## src/rtl/pulseox_pkg.sv

```systemverilog
`default_nettype none
// ============================================================================
//  Module      : pulseox_pkg
//  Description : Shared encodings for the pulse-ox AFE readout path: mode
//                control codes, diagnostic result codes and default widths.
//  Revision    : 1.0 - initial release
// ============================================================================
package pulseox_pkg;

    // in_data_control encodings; 2'b11 is reserved and behaves as idle
    localparam logic [1:0] MODE_IDLE = 2'b00;
    localparam logic [1:0] MODE_DIAG = 2'b01;
    localparam logic [1:0] MODE_STRM = 2'b10;
    localparam logic [1:0] MODE_RSVD = 2'b11;

    // out_diag_er result codes
    localparam logic [1:0] DIAG_PEND = 2'b00;
    localparam logic [1:0] DIAG_OK   = 2'b10;
    localparam logic [1:0] DIAG_ERR  = 2'b01;

    // Default datapath widths shared with the FIFO/ALU side
    localparam int DEF_DATA_W = 22;
    localparam int DEF_RAM_W  = 24;

    // Fold the reserved mode onto idle so downstream logic sees three modes
    function automatic logic [1:0] norm_mode(input logic [1:0] mode);
        return (mode == MODE_RSVD) ? MODE_IDLE : mode;
    endfunction

    // Diagnostic verdict: any set error bit means the AFE reported a fault
    function automatic logic [1:0] diag_classify(input logic all_zero);
        return all_zero ? DIAG_OK : DIAG_ERR;
    endfunction

endpackage
`default_nettype wire

```

## src/rtl/afe_rd_slot.sv

```systemverilog
`default_nettype none
// ============================================================================
//  Module      : afe_rd_slot
//  Description : Read-latency slot counter. While enabled it counts cycles
//                since the address was presented and fires a one-cycle
//                capture strobe once RD_LAT+1 cycles have elapsed, then
//                restarts for the next address.
//  Revision    : 1.0 - initial release
// ============================================================================
module afe_rd_slot #(
    parameter int RD_LAT = 1
) (
    input  logic clk,
    input  logic rst,
    input  logic i_clear,
    input  logic i_en,
    output logic o_fire
);

    localparam logic [2:0] c_lat = 3'(RD_LAT);

    logic [2:0] r_wait;

    // Data is valid on the cycle the counter reaches the configured latency
    assign o_fire = i_en && (r_wait == c_lat);

    // Count latency cycles, wrapping to zero on each capture
    always_ff @(posedge clk) begin
        if (rst || i_clear) begin
            r_wait <= 3'd0;
        end else if (i_en) begin
            r_wait <= o_fire ? 3'd0 : (r_wait + 3'd1);
        end
    end

endmodule
`default_nettype wire

```

## src/rtl/afe_frame_sequencer.sv

```systemverilog
`default_nettype none
// ============================================================================
//  Module      : afe_frame_sequencer
//  Description : On each AFE data-ready strobe, reads NUM_CH result registers
//                through the AFE read-RAM port (honouring RD_LAT) into shadow
//                registers, then publishes them as one packed frame with a
//                single-cycle valid, wrapping frame counter and sticky
//                overrun flag. Also runs the one-shot diagnostic read.
//  Revision    : 1.0 - initial release
// ============================================================================
module afe_frame_sequencer
    import pulseox_pkg::*;
#(
    parameter int NUM_CH    = 6,
    parameter int DATA_W    = DEF_DATA_W,
    parameter int RAM_W     = DEF_RAM_W,
    parameter int ADDR_W    = 3,
    parameter int RD_LAT    = 1,
    parameter int DIAG_ADDR = 6,
    parameter int DIAG_W    = 14,
    parameter int CNT_W     = 8
) (
    input  logic                     clk,
    input  logic                     in_reset,
    input  logic [1:0]               in_data_control,
    input  logic                     in_strm_dn,
    input  logic [RAM_W-1:0]         in_strm_data,
    output logic [ADDR_W-1:0]        out_addr,
    output logic [NUM_CH*DATA_W-1:0] out_samples,
    output logic                     out_sample_valid,
    output logic [CNT_W-1:0]         out_frame_cnt,
    output logic                     out_overrun,
    output logic                     out_busy,
    output logic [DIAG_W-1:0]        out_er_data,
    output logic [1:0]               out_diag_er
);

    localparam logic [2:0] c_st_idle      = 3'd0;
    localparam logic [2:0] c_st_read      = 3'd1;
    localparam logic [2:0] c_st_publish   = 3'd2;
    localparam logic [2:0] c_st_diag_rd   = 3'd3;
    localparam logic [2:0] c_st_diag_done = 3'd4;

    localparam logic [ADDR_W-1:0] c_last_ch   = ADDR_W'(NUM_CH - 1);
    localparam logic [ADDR_W-1:0] c_diag_addr = ADDR_W'(DIAG_ADDR);

    logic [2:0]               r_state;
    logic [ADDR_W-1:0]        r_ch;
    logic [ADDR_W-1:0]        r_addr;
    logic [NUM_CH*DATA_W-1:0] r_samples;
    logic                     r_valid;
    logic [CNT_W-1:0]         r_frame_cnt;
    logic                     r_overrun;
    logic [DIAG_W-1:0]        r_er_data;
    logic [1:0]               r_diag_er;

    logic [1:0]               w_mode;
    logic                     w_clear;
    logic                     w_slot_en;
    logic                     w_fire;
    logic                     w_cap;
    logic [NUM_CH*DATA_W-1:0] w_shadow;
    logic                     w_unused_data;

    // Reserved mode is idle; idle mode or reset wipes everything
    assign w_mode    = norm_mode(in_data_control);
    assign w_clear   = in_reset || (w_mode == MODE_IDLE);
    assign w_slot_en = (r_state == c_st_read) || (r_state == c_st_diag_rd);
    assign w_cap     = w_fire && (r_state == c_st_read) && (w_mode == MODE_STRM);

    // RAM bits above the captured width are don't-care for both paths
    assign w_unused_data = ^in_strm_data;

    // One latency counter shared by the frame read and the diagnostic read
    afe_rd_slot #(
        .RD_LAT (RD_LAT)
    ) u_rd_slot (
        .clk     (clk),
        .rst     (in_reset),
        .i_clear (w_clear || !w_slot_en),
        .i_en    (w_slot_en),
        .o_fire  (w_fire)
    );

    // Per-channel shadow registers, written only on that channel's capture
    for (genvar k = 0; k < NUM_CH; k++) begin : g_ch
        localparam logic [ADDR_W-1:0] c_idx = ADDR_W'(k);
        logic [DATA_W-1:0] r_sh;

        // Hold the captured sample until the frame is published or cleared
        always_ff @(posedge clk) begin
            if (w_clear) begin
                r_sh <= '0;
            end else if (w_cap && (r_ch == c_idx)) begin
                r_sh <= in_strm_data[DATA_W-1:0];
            end
        end

        assign w_shadow[k*DATA_W +: DATA_W] = r_sh;
    end

    // Main sequencer: frame read/publish, diagnostic read, overrun tracking
    always_ff @(posedge clk) begin
        if (w_clear) begin
            r_state     <= c_st_idle;
            r_ch        <= '0;
            r_addr      <= '0;
            r_samples   <= '0;
            r_valid     <= 1'b0;
            r_frame_cnt <= '0;
            r_overrun   <= 1'b0;
            r_er_data   <= '0;
            r_diag_er   <= DIAG_PEND;
        end else begin
            r_valid <= 1'b0;

            // A strobe during an active frame is flagged and dropped
            if (in_strm_dn && ((r_state == c_st_read) || (r_state == c_st_publish))) begin
                r_overrun <= 1'b1;
            end

            case (r_state)
                c_st_idle: begin
                    if ((w_mode == MODE_STRM) && in_strm_dn) begin
                        r_state <= c_st_read;
                        r_ch    <= '0;
                        r_addr  <= '0;
                    end else if (w_mode == MODE_DIAG) begin
                        r_state   <= c_st_diag_rd;
                        r_addr    <= c_diag_addr;
                        r_diag_er <= DIAG_PEND;
                    end
                end

                c_st_read: begin
                    if (w_mode != MODE_STRM) begin
                        r_state <= c_st_idle;
                        r_addr  <= '0;
                    end else if (w_fire) begin
                        if (r_ch == c_last_ch) begin
                            r_state <= c_st_publish;
                        end else begin
                            r_ch   <= r_ch + ADDR_W'(1);
                            r_addr <= r_ch + ADDR_W'(1);
                        end
                    end
                end

                c_st_publish: begin
                    r_state <= c_st_idle;
                    r_addr  <= '0;
                    if (w_mode == MODE_STRM) begin
                        r_samples   <= w_shadow;
                        r_valid     <= 1'b1;
                        r_frame_cnt <= r_frame_cnt + CNT_W'(1);
                    end
                end

                c_st_diag_rd: begin
                    if (w_mode != MODE_DIAG) begin
                        r_state <= c_st_idle;
                        r_addr  <= '0;
                    end else if (w_fire) begin
                        r_er_data <= in_strm_data[DIAG_W-1:0];
                        r_state   <= c_st_diag_done;
                    end
                end

                c_st_diag_done: begin
                    if (w_mode != MODE_DIAG) begin
                        r_state <= c_st_idle;
                        r_addr  <= '0;
                    end else if (r_diag_er == DIAG_PEND) begin
                        r_diag_er <= diag_classify(r_er_data == '0);
                    end
                end

                default: begin
                    r_state <= c_st_idle;
                    r_addr  <= '0;
                end
            endcase
        end
    end

    assign out_addr         = r_addr;
    assign out_samples      = r_samples;
    assign out_sample_valid = r_valid;
    assign out_frame_cnt    = r_frame_cnt;
    assign out_overrun      = r_overrun;
    assign out_busy         = (r_state == c_st_read) || (r_state == c_st_publish) ||
                              (r_state == c_st_diag_rd);
    assign out_er_data      = r_er_data;
    assign out_diag_er      = r_diag_er;

endmodule
`default_nettype wire

```

## config.mk

```make
export PLATFORM = ihp-sg13g2
export DESIGN_NAME = afe_frame_sequencer
export DESIGN_NICKNAME = d
export VERILOG_FILES = /design/src/rtl/pulseox_pkg.sv /design/src/rtl/afe_rd_slot.sv /design/src/rtl/afe_frame_sequencer.sv
export SDC_FILE = /design/constraint.sdc
export NUM_CORES = 1
export LEC_CHECK = 0
export BUFFER_PORTS_ARGS = -buffer_cell sg13g2_buf_2
export CORE_MARGIN = 20
export CORE_UTILIZATION = 50
export DETAILED_ROUTE_END_ITERATION = 12
export MAX_ROUTING_LAYER = Metal4
export PLACE_DENSITY = 0.73
export SLEW_MARGIN = 10
export SYNTH_ARGS = -nofsm -noshare
export SYNTH_HDL_FRONTEND = slang
export SYNTH_SLANG_ARGS = --single-unit
```

## constraint.sdc

```tcl
create_clock -name clk -period 3.7 [get_ports clk]
set_input_delay 0 -clock clk [delete_from_list [all_inputs] [get_ports clk]]
set_output_delay 0 -clock clk [all_outputs]
set_load 0.05 [all_outputs]
```

==> run_results.csv, run 1 <==
group,metric,value,unit
power,seq_power_share,60.7,%
timing,max_freq,465,MHz
floorplanning,tap_cells,0,
setup_path,cp_top_family,"buffers and inverters",
clocking,clk-insertion-delay-late,0.31,ns
floorplanning,io_pins,191,
synth,ys_seq_elements,302,
detailed_routing,dr_total_vias,10400,
timing,skew,0.00622,ns
power,swShare,14.7,%
timing,min_period_over_period,58.2,%
grt,antenna_found_initial,0,
clocking,clk_pin_slew,0.03,ns
power,pwr-share-clk,36.6,%
synth,synth_flop_cell,"dfrbpq_1",
floorplanning,core.rowCount,57,
timing,tightest_slew,0.725,ns
setup_path,slowest_stage,"dlygate4sd3_1",
timing,maxSlewViolCount,0,
power,combPwrFrac,2.6,%
synth,synth-seq-area-share,61.9,%
setup_path,cp.arrival,2.33,ns
placement,place_area,27700,um^2
grt,busiest_layer,"Metal2",
setup_path,path_class,"input pin to register",
timing,fin_tns_setup,0,ns
timing,final-hold-violation-count,0,
grt,gr-usage-metal2,26.2,%
synth,avgSynthCellArea,17.8,um^2
final_layout,layout_common_cells,"nand2_1 (419), dfrbpq_1 (302), tiehi (302), a21oi_1 (201), buf_2 (191)",
power,total_power,7.30,mW
power,power_switching,1.07,mW
setup_path,path_common_cell,"buf_1",
grt,grt_pass1_wl,76300,um
final_layout,fin_nets,1963,
detailed_routing,drt_pass1_iterations,5,
clocking,cts.sinks,302,
timing,hold_ws,0.224,ns
timing,drv_fanout,0,
detailed_routing,drc_errors,0,
grt,metal3_usage,14.5,%
placement,io_buffers,188,
detailed_routing,drtIter0Drc,483,
clocking,cts-root-buf,"buf_8",
final_layout,diodes,0,
setup_path,cp-start-kind,"input pin",
grt,grt_use_total,13.6,%
grt,grt_max_degree,9,
final_layout,final_common_cell,"nand2_1",
final_layout,postLayoutCellArea,30100,um^2
timing,period_minus_slack,2.15,ns
detailed_routing,antenna_left,0,
power,power_leakage,1210,nW
timing,max-slew-margin-rel,71.1,%
power,intPower,6.22,mW
floorplanning,dieHeight,259,um
clocking,post_cts_resize_count,0,
setup_path,cp_max_fo,8,
clocking,htreeDepth,3,
floorplanning,die_area,66900,um^2
detailed_routing,routed_via_density,5.40,
final_layout,area_growth_syn_to_layout,26.0,%
floorplanning,fp.coreArea,47100,um^2
grt,grt_overflow,0,
detailed_routing,detail_route.wl_per_cell,26.0,um
status,status,"completed",
setup_path,endpoint_kind,"register",
placement,pre_cts_ws,1.64,ns
timing,finalSetupViolCount,0,
power,pwr_density_cell,242,nW/um^2
placement,gp_congestion,0.674,
setup_path,worst-path-buf-inv,7,
grt,grt_pass1_vias,10700,
clocking,cts_made_buffers,47,
power,ir_worst_vdd,6.23,mV
clocking,cts_tree,"done",
synth,syn_area,23900,um^2
final_layout,drive_above_1_share,15.0,%
setup_path,required,3.88,ns
min_path,hold_path_class,"input pin to register",
detailed_routing,wl,50400,um
timing,grt_setup_unrepaired,"no",
synth,yosysWarningCount,1,
synth,synth_cell_types,38,
synth,syn_inst,1342,
timing,fin_ws,1.55,ns
floorplanning,die_width,259,um
flow_run,drv_cap,0,
grt,globalRoutemetal4Util,0,%
clocking,clockBufferDepth,3,
placement,dp_hpwl,38800,um
floorplanning,initial_core_util,50.8,%
setup_path,slowest_delay,0.36,ns
setup_path,crit_chain,"dlygate4sd3_1, buf_2, nand2b_1, nor4_1, buf_1, and4_1, buf_1, buf_1, buf_1, buf_1, nand2b_1, a21oi_1",
[cells in the mapped netlist (15+ instances only)]
cell      count  area share (%)
buf_1        61             1.9
nor2_1       26            0.79
buf_4        15            0.91
dfrbpq_1    302              62
nand2_1     419              13
a21oi_2      20             1.2
buf_2        26            0.99
nand2b_1     28             1.1
nand2_2      20            0.91
a21oi_1     201             7.6
o21ai_1      71             2.7
nand3_1      75             2.8
[through the flow]
step                      instances  utilization, %
after floorplan                1643               -
after global placement         1859            58.8
after detailed placement       1859            58.8
after CTS                      1935            64.0
after global routing           1935            64.0
final                          1935            64.0
[layout make-up]
| cell class | count | area [um^2] |
|---|---|---|
| fill | 2383 | 16900 |
| sequential | 302 | 14800 |
| multi-input combinational | 923 | 7910 |
| timing repair buffer | 354 | 3170 |
| tie | 302 | 2190 |
| clock buffer | 49 | 2030 |
| inverter | 4 | 23.6 |
| clock inverter | 1 | 7.26 |
[power by group through the flow]
stage          Clock (mW)  Sequential [mW]  Combinational, mW
2_1_floorplan           0             4.47              0.102
3_3_place_gp            0             4.47              0.167
3_5_place_dp            0             4.47              0.168
4_1_cts              2.70             4.43              0.186
5_1_grt              2.81             4.43              0.213
6_report             2.67             4.43              0.192
[worst register-to-register path, stage delays in order (launching register included)]
cell	delay, ns
dfrbpq_1	0.25
inv_1	0.05
nor4_1	0.34
buf_1	0.21
and4_1	0.26
buf_1	0.17
buf_1	0.16
buf_1	0.16
buf_1	0.17
nand2b_1	0.11
a21oi_1	0.06
[final timing paths]
path,from,endpoint,slack [ns],cells after the start
worst min-delay path,in_reset,out_sample_valid$_SDFF_PP0_,0.22,3
worst max-delay path,in_data_control[0],g_ch[4].r_sh[3]$_SDFFE_PP0P_,1.55,12
worst max register to register,r_state[0]$_SDFFE_PP0P_,g_ch[4].r_sh[3]$_SDFFE_PP0P_,1.64,10
worst min register to register,u_rd_slot.r_wait[0]$_SDFFE_PP0P_,u_rd_slot.r_wait[0]$_SDFFE_PP0P_,0.28,1
[sequential cells by signal, indices dropped and copies added (netlist names)]
| name | cells |
|---|---|
| out_sample_valid | 1 |
| out_diag_er | 2 |
| g_ch.r_sh | 132 |
| r_state | 3 |
| out_addr | 3 |
| out_er_data | 14 |
| r_ch | 3 |
| out_frame_cnt | 8 |
| u_rd_slot.r_wait | 3 |
| out_samples | 132 |
| out_overrun | 1 |
[kinds of logic after synthesis]
group	after synthesis	synth area share, %
and+or+nand+nor	613	20.4
buffers and inverters	116	4.98
other	1	0.0304
muxes	4	0.304
AOI/OAI and AO/OA	295	11.7
DFF	302	61.9
xor gates and xnor gates	11	0.668
[timing repair]
action,CTS,global route
hold endpoints to repair,87,0
setup buffers,0,0
hold buffers,26,0
[routing by layer]
metal	part of all wire, %	vias to the layer above	wire (um)
Metal1	-	5577	-
Metal2	57	4706	28900
Metal3	41	162	20600
Metal4	1.8	0	885
Metal5	0	-	0
Power figures use the tool's default switching activity.
==> run 2: changes to the inputs <==
- PLACE_DENSITY: 0.73 -> 0.76
- clock period: 3.7 -> 1.8 ns (I/O delays scaled with it)
==> run 2 against run 1 <==
  * Combinational power grew 120%
  * Via count grew 1.6%
  * Worst hold slack got worse by 0.20 ns
  * Largest cell class unchanged
  * Register-to-register slack got worse by 1.6 ns
  * Non-clock buffer count grew 26
  * Critical endpoint is now g_ch[4].r_sh[12]$_SDFFE_PP0P_
  * First-iteration DRC count grew 4.1%
  * Die area did not move
  * Final cell count increased by 1.3%
  * Sequential share of layout area down 0.62 points
  * Global-route usage increased by 0.23 points
  * Critical path depth fell by 4
  * Setup slack got worse by 1.5 ns
==> run_results.csv, run 2 (synthesis results as in run 1) <==
group,metric,value,unit
status,status,"completed",
floorplanning,core.rowCount,57,
clocking,clk_pin_slew,0.03,ns
floorplanning,die_area,66900,um^2
timing,hold_ws,0.0277,ns
power,ir_worst_vdd,15.9,mV
grt,antenna_found_initial,0,
grt,grt_pass1_vias,11000,
setup_path,cp.arrival,1.88,ns
floorplanning,io_pins,191,
clocking,cts-root-buf,"buf_8",
timing,max-slew-margin-rel,83.5,%
detailed_routing,dr_total_vias,10600,
timing,skew,0.0112,ns
final_layout,layout_common_cells,"nand2_1 (419), dfrbpq_1 (302), tiehi (302), buf_2 (212), a21oi_1 (201)",
timing,tightest_slew,0.414,ns
setup_path,cp_max_fo,8,
grt,grt_use_total,13.9,%
grt,busiest_layer,"Metal2",
placement,dp_hpwl,39700,um
grt,grt_max_degree,9,
timing,grt_setup_unrepaired,"no",
clocking,cts.sinks,302,
timing,period_minus_slack,1.72,ns
grt,gr-usage-metal2,25.7,%
clocking,cts_tree,"done",
detailed_routing,drc_errors,0,
final_layout,final_util,64.8,%
final_layout,final_common_cell,"nand2_1",
final_layout,final-seq-area,14800,um^2
floorplanning,initial_core_util,50.8,%
flow_run,drv_cap,0,
min_path,hold_path_class,"input pin to register",
timing,final-hold-violation-count,0,
detailed_routing,antenna_left,0,
timing,drv_fanout,0,
clocking,clk-insertion-delay-late,0.31,ns
placement,gp_congestion,0.673,
clocking,clockBufferDepth,3,
clocking,cts_made_buffers,47,
final_layout,fin_nets,1989,
setup_path,endpoint_kind,"register",
timing,min_period_over_period,95.3,%
final_layout,n_fill_cell,2330,
floorplanning,dieHeight,259,um
clocking,postCtsSetupBuffers,0,
floorplanning,fp.coreArea,47100,um^2
power,power_leakage,1200,nW
placement,io_buffers,188,
detailed_routing,drt_pass1_iterations,5,
detailed_routing,drtIter0Drc,503,
setup_path,path_class,"register to register",
final_layout,postLayoutCellArea,30500,um^2
final_layout,diodes,0,
clocking,htreeDepth,3,
grt,globalRoutemetal4Util,0.346,%
final_layout,drive_above_1_share,16.6,%
timing,fin_tns_setup,0,ns
floorplanning,tap_cells,0,
setup_path,cp-start-kind,"register",
detailed_routing,detail_route.wl_per_cell,26.3,um
timing,finalSetupViolCount,0,
placement,place_area,28100,um^2
power,pwr_density_cell,492,nW/um^2
detailed_routing,wl,51600,um
detailed_routing,routed_via_density,5.41,
grt,grt_pass1_wl,77300,um
grt,metal3_usage,15.2,%
floorplanning,die_width,259,um
final_layout,multiInputGateArea,7910,um^2
final_layout,area_growth_syn_to_layout,27.6,%
grt,grt_overflow,0,
setup_path,required,1.97,ns
timing,max_freq,583,MHz
timing,maxSlewViolCount,0,
==> run 2: cell count changes in the layout (fill, tap and decap cells not counted), sizes merged <==
cell / delta
dlygate4sd3: -1
buf: +27
==> run 2: path summary, 6_finish.rpt <==
path                                 from                            end  slack [ns]  cells after the start
min                    in_data_control[0]        r_state[2]$_SDFFE_PP0P_        0.03                      4
min reg2reg  g_ch[0].r_sh[3]$_SDFFE_PP0P_   g_ch[0].r_sh[3]$_SDFFE_PP0P_        0.29                      2
max               r_state[0]$_SDFFE_PP0P_  g_ch[4].r_sh[12]$_SDFFE_PP0P_        0.08                      8
max reg2reg       r_state[0]$_SDFFE_PP0P_  g_ch[4].r_sh[12]$_SDFFE_PP0P_        0.08                      8
==> run 2: cell type report <==
| class | instances | share of cell area, % |
|---|---|---|
| Timing Repair Buffer | 380 | 11.6 |
| Clock inverter | 1 | 0.0238 |
| Clock buffer | 49 | 6.64 |
| Inverter | 4 | 0.0773 |
| Sequential cell | 302 | 48.5 |
| Tie cell | 302 | 7.18 |
| Multi-Input combinational cell | 923 | 25.9 |
==> run 2: power breakdown <==
part	switching, mW	internal (mW)
combinational	0.302	0.111
sequential	0.00439	9.10
clock	1.92	3.59
total	2.22	12.8
==> run 2: per-stage QoR <==
step / instances / power, mW / setup slack, ns
2_1_floorplan: 1643 / 9.39 / 0.524
3_3_place_gp: 1885 / 9.54 / 0.242
3_5_place_dp: 1886 / 9.55 / 0.157
4_1_cts: 1961 / 15.1 / 0.152
5_1_grt: 1961 / 15.3 / 0.0148
6_report: 1961 / 15.0 / 0.0840
==> run 2: worst max-delay path, cell delays in order, from the launching register on <==
cell      delay (ns)
dfrbpq_1        0.24
inv_1           0.06
nor4_1          0.37
buf_1           0.19
and4_1          0.28
buf_8           0.14
buf_2           0.11
nand2_1         0.08
a21oi_1         0.08
==> run 2: repair_timing <==
| item | in CTS | in global routing |
|---|---|---|
| hold buffers | 25 | 0 |
| resized for setup | 0 | 0 |
| hold endpoints to repair | 85 | 0 |
==> run 2: layer usage <==
metal	up-vias	wire, um
Metal1	5618	-
Metal2	4779	28000
Metal3	217	21600
Metal5	-	0
Metal4	0	2000
==> run 3: changes to the inputs <==
- CTS_BUF_LIST: unset -> sg13g2_buf_8
==> run 3 against run 2 <==
  * Global-route usage is 0.16 points lower
  * Highest routed layer unchanged
  * Critical path depth stayed put
  * Clock power is 34% lower
  * Wire length is 0.88% lower
  * Final cell count stayed put
  * Worst hold slack better by 0.026 ns
==> run_results.csv, run 3 (synthesis results as in run 1) <==
group,metric,value,unit
timing,min_period_over_period,96.0,%
final_layout,postLayoutCellArea,29600,um^2
floorplanning,fp.coreArea,47100,um^2
timing,drv_fanout,0,
detailed_routing,routed-wl-metal3,21600,um
setup_path,worst-path-buf-inv,4,
setup_path,cp_max_fo,8,
status,status,"completed",
timing,hold_ws,0.0539,ns
placement,pre_cts_ws,0.157,ns
placement,io_buffers,188,
clocking,htreeDepth,3,
floorplanning,tap_cells,0,
power,power_leakage,1220,nW
clocking,cts-root-buf,"buf_8",
power,swShare,14.8,%
detailed_routing,wl,51200,um
final_layout,layout_common_cells,"nand2_1 (419), dfrbpq_1 (302), tiehi (302), buf_2 (212), a21oi_1 (201)",
placement,gp_congestion,0.673,
detailed_routing,metal4_length,1790,um
detailed_routing,wl_metal2,27800,um
power,combPwrFrac,3.1,%
setup_path,crit_chain,"inv_1, nor4_1, buf_1, and4_1, buf_8, buf_2, nand2_1, a21oi_1",
flow_run,drv_cap,0,
clocking,cts_made_buffers,47,
floorplanning,die_width,259,um
grt,antenna_found_initial,0,
grt,grt_overflow,0,
final_layout,n_fill_cell,2425,
detailed_routing,drc_errors,0,
setup_path,cp.arrival,1.88,ns
setup_path,slowest_delay,0.39,ns
detailed_routing,dr_total_vias,10500,
setup_path,cp_top_family,"simple AND/OR/NAND/NOR gates",
timing,maxSlewViolCount,0,
floorplanning,initial_core_util,50.8,%
grt,grt_pass1_wl,76400,um
timing,skew,0.00877,ns
setup_path,required,1.95,ns
detailed_routing,detail_route.wl_per_cell,26.1,um
placement,place_area,28100,um^2
power,power_switching,1.95,mW
clocking,cts_tree,"done",
grt,grt_pass1_vias,10900,
floorplanning,core.rowCount,57,
clocking,clockBufferDepth,3,
setup_path,cp-start-kind,"register",
final_layout,drive_above_1_share,16.5,%
timing,period_minus_slack,1.73,ns
timing,max-slew-margin-rel,82.7,%
clocking,clk-insertion-delay-late,0.28,ns
floorplanning,die_area,66900,um^2
timing,tightest_slew,0.434,ns
final_layout,final_util,63.0,%
power,seq_power_share,69.1,%
power,ir_worst_vdd,21.4,mV
timing,final-hold-violation-count,0,
placement,dp_hpwl,39700,um
power,pwr_density_cell,444,nW/um^2
setup_path,path_class,"register to register",
timing,fin_ws,0.0728,ns
timing,finalSetupViolCount,0,
power,pwr-share-clk,27.8,%
clocking,cts.sinks,302,
clocking,clk_pin_slew,0.03,ns
detailed_routing,drtIter0Drc,494,
detailed_routing,drt_pass1_iterations,5,
floorplanning,dieHeight,259,um
timing,fin_tns_setup,0,ns
clocking,postCtsSetupBuffers,0,
grt,grt_use_total,13.7,%
setup_path,slowest_stage,"nor4_1",
power,intPower,11.2,mW
floorplanning,io_pins,191,
final_layout,diodes,0,
final_layout,fin_nets,1988,
setup_path,endpoint_kind,"register",
min_path,hold_path_class,"input pin to register",
timing,max_freq,579,MHz
timing,grt_setup_unrepaired,"no",
final_layout,area_growth_syn_to_layout,23.9,%
grt,grt_max_degree,9,
detailed_routing,routed_via_density,5.35,
final_layout,final_common_cell,"nand2_1",
detailed_routing,antenna_left,0,
run 3: final timing paths:
check / startpoint / endpoint / cells after the start / slack, ns
max reg2reg: r_state[0]$_SDFFE_PP0P_ / g_ch[4].r_sh[12]$_SDFFE_PP0P_ / 8 / 0.07
max: r_state[0]$_SDFFE_PP0P_ / g_ch[4].r_sh[12]$_SDFFE_PP0P_ / 8 / 0.07
min reg2reg: g_ch[0].r_sh[3]$_SDFFE_PP0P_ / g_ch[0].r_sh[3]$_SDFFE_PP0P_ / 2 / 0.29
min: in_data_control[0] / r_state[2]$_SDFFE_PP0P_ / 4 / 0.05
run 3: worst register-to-register path, stage delays in order (launching register included):
cell and delay (ns):
dfrbpq_1 0.25, inv_1 0.06, nor4_1 0.39, buf_1 0.19, and4_1 0.28, buf_8 0.14
buf_2 0.11, nand2_1 0.08, a21oi_1 0.08
run 3: repair_timing:
action | CTS | global route
resized for setup | 0 | 0
hold endpoints to repair | 73 | 0
hold buffers | 24 | 0
run 3: final cells by class:
type                       instances  area (um^2)  share of cell area, %
multi-input combinational        923         7910                   26.7
clock buffer                      49         1160                   3.90
timing repair buffer             379         3530                   11.9
tie                              302         2190                   7.40
inverter                           4         23.6                 0.0796
sequential                       302        14800                   49.9
clock inverter                     2         10.9                 0.0367
run 3: layer usage:
metal	part of all wire, %	vias to the layer above	track usage, %
Metal1	-	5614	-
Metal2	54	4677	25.2
Metal3	42	203	15.1
Metal4	3.5	0	0.457
Metal5	0	-	-
run 3: per-stage QoR:
stage          instances  total power [mW]
2_1_floorplan       1643              9.39
3_3_place_gp        1885              9.54
3_5_place_dp        1886              9.55
4_1_cts             1961              13.2
5_1_grt             1961              13.4
6_report            1961              13.2
run 3: power by group through the flow:
stage	combinational [mW]	sequential (mW)	clock (mW)
CTS	0.400	9.09	3.68
global placement	0.362	9.18	0
global route	0.456	9.08	3.91
floorplan	0.209	9.19	0
finish	0.414	9.09	3.65
detailed placement	0.366	9.18	0
